File: src/rtl/hazard_scoreboard.sv
// ID-stage load-use scoreboard: per-register countdown until the newest in-flight value
// becomes forwardable, with EX-flush restore and a saturating stall-cycle counter.
module hazard_scoreboard #(
    parameter int NUM_REGS = 32,
    parameter int CNT_W    = 2,
    parameter int ALU_LAT  = 0,
    parameter int LOAD_LAT = 1
) (
    input  logic        clk_i,
    input  logic        rst_i,
    input  logic        IDValid_i,
    input  logic [4:0]  IDRs1_i,
    input  logic [4:0]  IDRs2_i,
    input  logic        IDUseRs1_i,
    input  logic        IDUseRs2_i,
    input  logic        IDRegWrite_i,
    input  logic        IDMemRead_i,
    input  logic [4:0]  IDRd_i,
    input  logic        FlushID_i,
    input  logic        FlushEX_i,
    input  logic        Freeze_i,
    output logic        Stall_o,
    output logic        Busy_o,
    output logic [15:0] StallCount_o
);

    logic [CNT_W-1:0] cnt [NUM_REGS];
    logic             ex_valid;
    logic [4:0]       ex_rd;
    logic [CNT_W-1:0] ex_shadow;

    logic             hz1;
    logic             hz2;
    logic             issue;
    logic             wr;
    logic             restore_en;
    logic [CNT_W-1:0] load_val;

    function automatic logic [CNT_W-1:0] dec(input logic [CNT_W-1:0] v);
        return (v == '0) ? '0 : v - CNT_W'(1);
    endfunction

    always_comb begin
        hz1        = IDUseRs1_i && (IDRs1_i != 5'd0) && (cnt[IDRs1_i] != '0);
        hz2        = IDUseRs2_i && (IDRs2_i != 5'd0) && (cnt[IDRs2_i] != '0);
        Stall_o    = IDValid_i && !FlushID_i && !Freeze_i && (hz1 || hz2);
        issue      = IDValid_i && !FlushID_i && !Freeze_i && !Stall_o;
        wr         = issue && IDRegWrite_i && (IDRd_i != 5'd0);
        restore_en = FlushEX_i && ex_valid;
        load_val   = IDMemRead_i ? CNT_W'(LOAD_LAT) : CNT_W'(ALU_LAT);
    end

    always_comb begin
        Busy_o = 1'b0;
        for (int r = 1; r < NUM_REGS; r++) begin
            Busy_o = Busy_o | (cnt[r] != '0);
        end
    end

    // A new issue beats the flush restore, which beats the plain decrement; a freeze
    // holds every counter but still lets a flushed EX instruction hand back its register.
    always_ff @(posedge clk_i or negedge rst_i) begin
        if (!rst_i) begin
            for (int r = 0; r < NUM_REGS; r++) begin
                cnt[r] <= '0;
            end
        end else begin
            for (int r = 1; r < NUM_REGS; r++) begin
                if (!Freeze_i) begin
                    if (wr && (IDRd_i == 5'(r))) begin
                        cnt[r] <= load_val;
                    end else if (restore_en && (ex_rd == 5'(r))) begin
                        cnt[r] <= ex_shadow;
                    end else begin
                        cnt[r] <= dec(cnt[r]);
                    end
                end else if (restore_en && (ex_rd == 5'(r))) begin
                    cnt[r] <= ex_shadow;
                end
            end
        end
    end

    // ex_shadow is the count rd would have had if the EX instruction had never issued.
    always_ff @(posedge clk_i or negedge rst_i) begin
        if (!rst_i) begin
            ex_valid  <= 1'b0;
            ex_rd     <= 5'd0;
            ex_shadow <= '0;
        end else if (!Freeze_i) begin
            ex_valid <= wr;
            if (wr) begin
                ex_rd     <= IDRd_i;
                ex_shadow <= dec(cnt[IDRd_i]);
            end else begin
                ex_shadow <= dec(ex_shadow);
            end
        end else if (restore_en) begin
            ex_valid <= 1'b0;
        end
    end

    always_ff @(posedge clk_i or negedge rst_i) begin
        if (!rst_i) begin
            StallCount_o <= 16'd0;
        end else if (Stall_o && (StallCount_o != 16'hFFFF)) begin
            StallCount_o <= StallCount_o + 16'd1;
        end
    end

endmodule

File: config.mk
export PLATFORM = asap7
export DESIGN_NAME = hazard_scoreboard
export DESIGN_NICKNAME = d
export VERILOG_FILES = /design/src/rtl/hazard_scoreboard.sv
export SDC_FILE = /design/constraint.sdc
export NUM_CORES = 1
export LEC_CHECK = 0
export BUFFER_PORTS_ARGS = -buffer_cell BUFx2_ASAP7_75t_R
export CORE_ASPECT_RATIO = 1.2
export CORE_MARGIN = 1
export CORE_UTILIZATION = 63
export CORNER = WC
export DETAILED_ROUTE_END_ITERATION = 8
export HOLD_SLACK_MARGIN = 6.0
export PLACE_DENSITY_LB_ADDON = 0.25
export RECOVER_POWER = 50
export SLEW_MARGIN = 20
export SYNTH_ARGS = -nofsm -noshare
export SYNTH_HDL_FRONTEND = slang
export SYNTH_SLANG_ARGS = --single-unit
File: constraint.sdc
# times in ps, capacitances in fF
create_clock -name clk_i -period 755 [get_ports clk_i]
set_clock_uncertainty 10 [all_clocks]
set_input_delay 151 -clock clk_i [delete_from_list [all_inputs] [get_ports clk_i]]
set_output_delay 151 -clock clk_i [all_outputs]
set_load 2 [all_outputs]
==> results.md, run 1 <==
* Clk root buf: BUFx4
* H-tree levels at 3
* Async set or reset register ratio after synthesis at 100%
* Max Clk Rate at 1.36 GHz
* CTS tree: done
* Synth Flop Type: DFFASRHQNx1
* Area of the die at 253 µm²
* Largest net degree at the start of global routing at 59
* ANT nets after route at 0
* Distinct cells, synth at 38
* Max layer used: M6
* Arr. time, crit path at 572 ps
* Power Dens Cells at 2060 nW/µm²
* Ant diodes at 0
* VDD IR max at 1.11 mV
* Hold_buf cts at 0
* Initial DRT Pass Iterations at 4
* Period utilization at 97.1%
* Least-Margin Pin Slew at 243 ps
* Crit-path cells: NAND3x1 > OA211x2 > AOI211x1 > OA31x2 > AO211x2 > AO21x1 > INVx1 > BUFx2
* Initial Util at 63.8%
* Fin nets at 1136
* CP Class: flop to output port
* Final WL at 3500 µm
* Wire length on M4 at 585 µm
* # rows at 56
* CTS Buf Count at 9
* Setup TNS at 0 ps
* DR WL M3 at 1780 µm
* CTS sink cnt at 86
* Post-synthesis cell count at 1021
* Max cap viols at 0
* Largest area contributor in the netlist: DFFASRHQNx1
* R2r worst-path depth at 9
* First-pass GRT wire length at 5150 µm
* Share of cells above drive strength 1 at 30.2%
* DR vias/cell at 8.90
* Endpoints failing setup at 0
* Worst reg2reg path startpoint: cnt[16]
* Die width at 14.7 µm
* Worst skew pair latency at 104 ps
* Hold Violations, Final at 0
* RSZ-0062 raised after global routing: false
* R2r setup slk at 109 ps
* IO Count at 43
* Die height at 17.2 µm
* Critical path capture point type: output port
* Commonest non-fill, non-tap cell in the layout: NAND2x1
* Grt total ovfl at 0
* Most frequent cells in the layout: NAND2x1 (108), INVx1 (97), OA211x2 (88)
* Area delta synth->final at 7.38%
* Slew headroom at 24.1%
* DR iter-0 viols at 411
* Longest Clk Path Bufs at 2
* CP Launch Type: flop
* Post-detail-place hpwl at 2540 µm
* Core box area at 191 µm²
* Synth Area per Inst at 0.119 µm²
* Port Buffers at 42
* YS warnings at 1
* Dominant cells by area after synthesis: DFFASRHQNx1 (27%), OA211x2 (8.4%), NAND2x1 (7.7%)
* Vias in the first global route at 9317
* Post-synth top area share at 26.7%
* Filler cells at 1052
* Sequential-to-total area share from yosys stat at 26.7%
* Max FO, Critical Path at 6
* Detailed-routing wirelength on M2 at 974 µm
* CP required at 594 ps
* Final count of pins violating max slew at 0
* R2R Path End: cnt[56]
* Final total power at 0.000269 W
* Pleak at 1360 nW
* Slowest CP cell: DFFASRHQNx1
* #FFs+latches synth at 86
* Placer Congestion at 0.705
* Clk slew on worst S/H paths at 47 ps
* Worst Hold Class: input port to asynchronous set/reset pin
* CP startpoint: cnt[16]
* Multi-input logic area at 76.5 µm²
* Min Tclk post-route at 733 ps
* Worst Setup EP: Stall_o
* Cell Area, Synth at 122 µm²
* WL per Instance at 2.85 µm
* Via count at 10.9k
* Status: complete, no violations
* FF/Latch Area at 32.6 µm²
* # DRC at 0
* GR Util All Layers at 16.5%
* Max incr delay on CP at 145 ps
-- critical path, delay by kind of cell (launching register included) --
kind,cells,cell delay [ps]
compound gates,5,246
buf+inv,2,51
flops,1,145
simple gates,1,25
-- cell families (layout without fill, tap and decap cells) --
logic type             after synthesis  after routing  synth area share, %
AO/OA/AOI/OAI                      311            311                 30.4
XOR/XNOR                            11             11                 1.45
buffers and inverters              204            214                 10.4
flip-flops                          86             86                 26.7
other                                1             86               0.0359
AND/OR/NAND/NOR                    408            408                 30.9
-- through the flow --
stage	instance area, µm²	hold WS (ps)	worst slack, ps	util [%]	std cells
global route	131	16.6	1.69	68.5	1228
detailed placement	126	80.7	14.9	65.9	1181
CTS	128	77.4	10.4	67.2	1197
global placement	126	81.0	22.4	65.9	1181
floorplan	126	75.8	76.4	-	1106
finish	131	23.1	21.5	68.5	1228
-- repair_timing --
action	CTS	global route
setup endpoints to repair	0	1
hold endpoints to repair	0	0
resized for setup	0	0
setup buffers	0	29
-- cell usage after synthesis, types with 12 or more instances --
cell type    number
AO32x1           15
OR2x2            21
BUFx2            93
OR5x1            12
OR4x1            14
AND3x1           55
OR3x1            80
NAND3x1          14
AOI21x1          13
OAI21x1          20
AOI221x1         14
NOR2x1           37
OA211x2          88
OA21x2           47
NAND2x1         108
AND2x2           41
AND4x1           20
DFFASRHQNx1      86
AO21x1           71
INVx1            98
-- per-layer routing --
layer	vias to the layer above	global-route usage, %
M1	3738	-
M2	5760	36.0
M3	1266	34.8
M4	163	3.91
M5	4	5.44
M6	0	0
M7	-	0
-- registers in the layout, summed over array words and instances (netlist names) --
register      count
cnt              62
ex_valid          1
ex_shadow         2
StallCount_o     16
ex_rd             5
-- how the worst min path moves through the flow --
stage | cells past startpoint | slack [ps] | to | startpoint
global route | 1 | 17 | StallCount_o[10] | rst_i
global placement | 1 | 81 | StallCount_o[15] | StallCount_o[15]
CTS | 3 | 77 | ex_valid | FlushEX_i
detailed placement | 1 | 81 | StallCount_o[15] | StallCount_o[15]
finish | 1 | 23 | StallCount_o[10] | rst_i
floorplan | 1 | 76 | StallCount_o[15] | StallCount_o[15]
-- area by class of cell --
cell class	count	area share, %
clock buffers	9	0.702
clock inverters	7	1.25
inverters	99	3.33
multi-input cells	730	58.5
flip-flops and latches	86	24.9
well taps	112	2.49
tie cells	86	2.87
repair buffers	99	5.98
-- where the power goes --
group | internal (W) | leakage, nW | total (W) | switching, W
clock | 0.0000225 | 28.1 | 0.0000681 | 0.0000455
combinational | 0.0000415 | 1160 | 0.000106 | 0.0000632
sequential | 0.0000820 | 180 | 0.0000953 | 0.0000131
total | 0.000146 | 1360 | 0.000269 | 0.000122
Power figures use the tool's default switching activity.
==> inputs of run 2 (changes only) <==
--- a/config.mk
+++ b/config.mk
@@ -12,6 +12,7 @@
 export CORNER = WC
 export DETAILED_ROUTE_END_ITERATION = 8
 export HOLD_SLACK_MARGIN = 6.0
+export MAX_ROUTING_LAYER = M5
 export PLACE_DENSITY_LB_ADDON = 0.25
 export RECOVER_POWER = 50
 export SLEW_MARGIN = 20
==> run 2 against run 1 <==
The run now ends with max-slew violations unresolved. Clock power hardly changed. Non-clock buffer count did not move. Total power shrank 0.10%. Setup slack got worse by 5.8 ps. Largest power group unchanged. Highest routed layer is now M5.
==> results.md, run 2 (same netlist as run 1, synthesis figures left out) <==
* Status: complete, but fails checks
* Failing checks: max-slew violations
* Commonest non-fill, non-tap cell in the layout: NAND2x1
* Hold path startpoint: FlushEX_i
* # rows at 56 (unchanged)
* Crit-path cells: NAND2x1 > OA211x2 > OA31x2 > AO21x1 > OAI22x1 > AO21x1 > INVx1 > BUFx2
* Placer Congestion at 0.776 (+10%)
* DR vias/cell at 8.71 (-2.1%)
* Crit path top cell by count: AO21x1
* Slew headroom at -24.0% (-48 points)
* Share of cells above drive strength 1 at 30.2% (unchanged)
* Final count of pins violating max slew at 53 (+53)
* Max FO, Critical Path at 6 (unchanged)
* Max cap viols at 0 (unchanged)
* CTS tree: done
* H-tree levels at 3 (unchanged)
* Max incr delay on CP at 134 ps (-11 ps)
* Detailed-routing wirelength on M2 at 996 µm (+2.3%)
* Worst Hold Class: input port to flop
* First-pass GRT wire length at 5140 µm (-0.33%)
* Biggest regs: cnt: 62 flops, StallCount_o: 16 flops, ex_rd: 5 flops
* WL per Instance at 2.84 µm (-0.20%)
* Seq pwr share at 35.4% (about the same)
* Largest net degree at the start of global routing at 59 (unchanged)
* Longest Clk Path Bufs at 2 (unchanged)
* Hold Path Sink: ex_valid
* Critical path capture point type: output port
* R2r setup slk at 115 ps (+6 ps)
* Area delta synth->final at 7.44% (about the same)
* Fin worst setup slack at 15.7 ps (-5.84 ps)
* # DRC at 0 (unchanged)
* VDD IR max at 0.957 mV (-14%)
* Slowest CP cell: DFFASRHQNx1
* GR Util All Layers at 21.4% (+4.9 points)
* Top reg by flops: cnt
* Postcts setup bufs at 0 (unchanged)
* Arr. time, crit path at 578 ps (+6 ps)
* Number of flip-flops in the largest register at 62 (unchanged)
* Clk root buf: BUFx4
* Post-detail-place hpwl at 2570 µm (+1.3%)
* Endpoints failing setup at 0 (unchanged)
* DR WL M3 at 1830 µm (+2.7%)
* CTS sink cnt at 86 (unchanged)
* Min Tclk post-route at 739 ps (+5.84 ps)
* Power Dens Cells at 2050 nW/µm² (-0.16%)
* Least-Margin Pin Slew at 397 ps (+154 ps)
* Pleak at 1370 nW (+0.36%)
* Pre-CTS setup slack at 31.3 ps (+16.4 ps)
* Hold depth at 3
* Clock power share at 25.2% (about the same)
* Switching Fraction at 45.2% (about the same)
* DR iter-0 viols at 344 (-16%)
* CP Launch Type: flop
* Ant diodes at 0 (unchanged)
* Clk slew on worst S/H paths at 48 ps (about the same)
* IO Count at 43 (unchanged)
* Worst reg2reg path startpoint: cnt[42]
* Worst skew pair latency at 103 ps (about the same)
* Post_cts resized at 0 (unchanged)
* Initial Util at 63.8% (unchanged)
* Area of the die at 253 µm² (unchanged)
* Final total power at 0.000269 W (-0.10%)
* R2R Path End: cnt[25]
* Switching power at 0.000122 W (-0.14%)
* Period utilization at 97.9% (+0.77 points)
* Gate power share at 39.4% (about the same)
* Die height at 17.2 µm (unchanged)
* Setup TNS at 0 ps (unchanged)
* RSZ-0062 raised after global routing: false
* Max layer used: M5
* Core box area at 191 µm² (unchanged)
* Initial DRT Pass Iterations at 6 (+2)
* Max Clk Rate at 1.35 GHz (-0.79%)
* Via count at 10.7k (-2.1%)
* ANT nets after route at 0 (unchanged)
* Most frequent cells in the layout: NAND2x1 (108), INVx1 (97), OA211x2 (88)
* Wire length on M4 at 568 µm (-2.9%)
* Post-layout util at 68.6% (about the same)
* Fin nets at 1136 (unchanged)
* Die width at 14.7 µm (unchanged)
* Hold_buf cts at 0 (unchanged)
* R2r worst-path depth at 9 (unchanged)
* CP Class: flop to output port
* Cell Int Power at 0.000146 W (about the same)
* Port Buffers at 42 (unchanged)
* Hold Violations, Final at 0 (unchanged)
* CTS Buf Count at 9 (unchanged)
* Grt total ovfl at 0 (unchanged)
* Vias in the first global route at 8971 (-3.7%)
* CP required at 594 ps (about the same)
* Final WL at 3490 µm (-0.20%)
[run 2: changes by cell type in the layout (fill, tap and decap cells not counted)]
cell	delta
BUFx3	+2
BUFx6f	+1
BUFx4	-1
BUFx2	-2
[run 2: power groups by stage]
stage / Combinational (W) / Clock, W / Sequential, W
finish: 0.000106 / 0.0000678 / 0.0000952
global placement: 0.0000996 / 0 / 0.0000979
detailed placement: 0.000100 / 0 / 0.0000982
global route: 0.000108 / 0.0000710 / 0.0000957
CTS: 0.000100 / 0.0000672 / 0.0000957
floorplan: 0.0000864 / 0 / 0.0000928
[run 2: cell type report]
type | instances | area [µm²]
multi-input combinational | 730 | 76.5
fill | 1051 | 60.1
sequential | 86 | 32.6
clock inverter | 7 | 1.63
tie | 86 | 3.76
tap | 112 | 3.27
inverter | 99 | 4.36
timing repair buffer | 99 | 7.90
clock buffer | 9 | 0.919
[run 2: critical path, delay by kind of cell, from the launching register on]
kind            cells  cell delay, ps
simple gates        1              62
flops               1             134
compound gates      5             228
buf+inv             2              50
[run 2: through the flow]
| stage | cells | hold WS [ps] | area (µm²) |
|---|---|---|---|
| global route | 1228 | 75.9 | 131 |
| detailed placement | 1182 | 80.6 | 126 |
| CTS | 1198 | 68.9 | 128 |
| floorplan | 1106 | 75.8 | 126 |
| global placement | 1182 | 81.0 | 126 |
| finish | 1228 | 77.2 | 131 |
[run 2: routing by layer]
| metal | global-route usage [%] | up-vias |
|---|---|---|
| M5 | 3.10 | 0 |
| M7 | - | - |
| M2 | 36.4 | 5663 |
| M3 | 36.0 | 1166 |
| M6 | - | 0 |
| M1 | - | 3738 |
| M4 | 3.55 | 132 |
[run 2: how the worst max path moves through the flow]
stage	start	endpoint	slack, ps
after floorplan	IDRs1_i[0]	cnt[39]	76
after global placement	IDRs2_i[0]	Stall_o	37
after detailed placement	IDRs2_i[0]	Stall_o	31
after CTS	cnt[9]	Stall_o	13
after global routing	cnt[42]	Stall_o	0.9
final	cnt[42]	Stall_o	16
==> inputs of run 3 (changes only) <==
--- a/config.mk
+++ b/config.mk
@@ -5,6 +5,7 @@
 export SDC_FILE = /design/constraint.sdc
 export NUM_CORES = 1
 export LEC_CHECK = 0
+export ABC_AREA = 1
 export BUFFER_PORTS_ARGS = -buffer_cell BUFx2_ASAP7_75t_R
 export CORE_ASPECT_RATIO = 1.2
 export CORE_MARGIN = 1
==> run 3 against run 2 <==
The flow now finishes without violations. Cell count is 13% higher. Die area increased by 8.3%. Critical path type unchanged. Total power increased by 36%. Utilization is 0.14 points higher. Largest cell class unchanged. Via count grew 0.19%.
==> results.md, run 3 <==
* Status: complete, no violations
* Multi-input logic area at 87.4 µm² (+14%)
* Post-synth top cells: INVx1 (162), NAND2x1 (141), OAI21x1 (137), AO21x1 (126), NOR2x1 (97)
* First-pass GRT wire length at 4880 µm (-5.0%)
* DR iter-0 viols at 249 (-28%)
* Max cap viols at 0 (unchanged)
* Endpoints failing setup at 0 (unchanged)
* Max FO, Critical Path at 3 (-3)
* Top reg by flops: cnt
* Count leader, synth: INVx1
* Cell Area, Synth at 134 µm² (+9.6%)
* Share of cells above drive strength 1 at 18.0% (-12 points)
* Slew headroom at 25.3% (+49 points)
* Sequential-to-total area share from yosys stat at 24.4% (-2.3 points)
* CTS Buf Count at 9 (unchanged)
* Die width at 15.3 µm (+4.0%)
* Critical path capture point type: output port
* FF/Latch Area at 32.6 µm² (unchanged)
* Switching Fraction at 43.5% (-1.7 points)
* Port Buffers at 42 (unchanged)
* Final hold slack at 27.4 ps (-49.8 ps)
* Gate power share at 46.8% (+7.4 points)
* H-tree levels at 3 (unchanged)
* Longest Clk Path Bufs at 2 (unchanged)
* Number of flip-flops in the largest register at 62 (unchanged)
* # rows at 58 (+3.6%)
* IO Count at 43 (unchanged)
* Final count of pins violating max slew at 0 (-100%)
* Area of the die at 274 µm² (+8.3%)
* Post-layout util at 68.7% (+0.14 points)
* YS warnings at 1 (unchanged)
* Least-Margin Pin Slew at 239 ps (-158 ps)
* Grt total ovfl at 0 (unchanged)
* CP Launch Type: flop
* Placer Congestion at 0.719 (-7.4%)
* Post-synth top area share at 24.4% (-2.3 points)
* ANT nets after route at 0 (unchanged)
* Worst skew pair latency at 100 ps (-3 ps)
* Initial DRT Pass Iterations at 4 (-2)
* DR vias/cell at 7.73 (-11%)
* Clk root buf: BUFx4
* Period utilization at 91.0% (-6.9 points)
* Detailed-routing wirelength on M2 at 971 µm (-2.5%)
* Clk slew on worst S/H paths at 44 ps (-4 ps)
* DR WL M3 at 1690 µm (-7.4%)
* Final std cells w/o fill at 1387 (+13%)
* CTS tree: done
* Ant diodes at 0 (unchanged)
* # DRC at 0 (unchanged)
* Seq pwr share at 34.2% (-1.2 points)
* Synth Flop Type: DFFASRHQNx1
* Postcts setup bufs at 0 (unchanged)
* RSZ-0062 raised after global routing: false
* Cell Int Power at 0.000206 W (+41%)
* Setup TNS at 0 ps (unchanged)
* Vias in the first global route at 9595 (+7.0%)
* Final total power at 0.000367 W (+36%)
* Dominant cells by area after synthesis: DFFASRHQNx1 (24%), OAI21x1 (12%), NAND2x1 (9.2%)
* Min Tclk post-route at 687 ps (-51.9 ps)
* WL per Instance at 2.27 µm (-20%)
* Fin nets at 1291 (+14%)
* Wire length on M4 at 426 µm (-25%)
* CTS sink cnt at 86 (unchanged)
* Filler cells at 1188 (+13%)
* Largest area contributor in the netlist: DFFASRHQNx1
* #FFs+latches synth at 86 (unchanged)
* Most frequent cells in the layout: INVx1 (162), NAND2x1 (141), OAI21x1 (137)
* Via count at 10.7k (+0.19%)
* Max Clk Rate at 1.45 GHz (+7.5%)
* GR Util All Layers at 18.4% (-3.0 points)
* Die height at 17.9 µm (+4.1%)
* Switching power at 0.000160 W (+31%)
* Clock power share at 19.0% (-6.2 points)
* Worst Hold Class: input port to asynchronous set/reset pin
* Biggest regs: cnt: 62 flops, StallCount_o: 16 flops, ex_rd: 5 flops
* CP Class: flop to output port
* Area delta synth->final at 6.56%
* Arr. time, crit path at 526 ps (-52 ps)
* Hold_buf cts at 0 (unchanged)
* Synth Area per Inst at 0.115 µm² (-4.1%)
* Largest net degree at the start of global routing at 63 (+6.8%)
* Power Dens Cells at 2580 nW/µm² (+26%)
* Distinct cells, synth at 42 (+11%)
* Final WL at 3150 µm (-9.9%)
* Async set or reset register ratio after synthesis at 100% (unchanged)
* Dpl cells at 1367 (+16%)
* CP required at 594 ps (about the same)
* Initial Util at 64.5% (+0.66 points)
* Commonest non-fill, non-tap cell in the layout: INVx1
* Hold Violations, Final at 0 (unchanged)
* Post-detail-place hpwl at 2320 µm (-9.6%)
* Post_cts resized at 0 (unchanged)
* Pleak at 1360 nW (-0.82%)
* Post-synthesis cell count at 1166 (+14%)
* Core box area at 207 µm² (+8.4%)
* VDD IR max at 0.913 mV (-4.6%)
==> run 3: changes by cell type after synthesis, moves of 20 or more <==
| cell | delta |
|---|---|
| OAI21x1 | +117 |
| AND4x1 | -20 |
| OR3x1 | -65 |
| NOR2x1 | +60 |
| NAND2x1 | +33 |
| INVx1 | +64 |
| OA211x2 | -74 |
| AO22x1 | +25 |
| BUFx2 | -49 |
| AOI21x1 | +47 |
| AO21x1 | +55 |
==> run 3: cell families after synthesis <==
group           count (synthesis)  share of synthesized area, %
other cells                     1                        0.0327
flops                          86                          24.4
xor+xnor                       15                          1.81
compound gates                438                          36.0
buf+inv                       237                          10.2
simple gates                  389                          27.6
==> run 3: layout make-up <==
class / count / share of cell area, %
clock inverter: 4 / 0.236
timing repair buffer: 70 / 4.04
tie: 86 / 2.64
clock buffer: 12 / 1.03
tap: 116 / 2.38
sequential: 86 / 22.9
multi-input combinational: 842 / 61.4
inverter: 171 / 5.39
==> run 3: path summary, 6_finish.rpt <==
path                                        from                to  slack (ps)  cells past startpoint
worst max register to register           cnt[12]           cnt[49]         162                     13
max in group asynchronous                  rst_i            cnt[3]         421                      3
min in group clk_i                     FlushEX_i          ex_valid          74                      3
worst max-delay path                     cnt[12]           Stall_o          68                     11
worst min-delay path                       rst_i           cnt[27]          27                      1
worst min register to register  StallCount_o[15]  StallCount_o[15]          85                      1
==> run 3: layer usage <==
layer,share of wire (%),track usage [%],vias to the layer above
M1,-,-,4005
M2,31,31.0,5844
M3,54,31.4,815
M4,14,3.26,55
M5,1.8,2.25,0
M6,0,-,0
M7,0,-,-
==> run 3: critical path, stage by stage, from the launching register on <==
cell and delay (ps):
DFFASRHQNx1 113, NAND2x1 58, NAND2x1 27, NAND2x1 25, OAI21x1 18, NOR2x1 21
OAI21x1 17, NAND2x1 31, NAND2x1 25, AO21x1 43, INVx1 15, BUFx2 32
==> run 3: power by group through the flow <==
| stage | sequential (W) | combinational [W] | clock (W) |
|---|---|---|---|
| global placement | 0.000128 | 0.000168 | 0 |
| global route | 0.000127 | 0.000180 | 0.0000729 |
| detailed placement | 0.000128 | 0.000169 | 0 |
| finish | 0.000126 | 0.000172 | 0.0000695 |
| floorplan | 0.000123 | 0.000147 | 0 |
| CTS | 0.000125 | 0.000170 | 0.0000700 |
==> run 3: metrics by stage <==
stage	instance area (µm²)	setup slack [ps]
finish	142	67.6
detailed placement	140	46.0
global placement	140	52.6
floorplan	137	65.4
global route	142	45.0
CTS	142	68.4
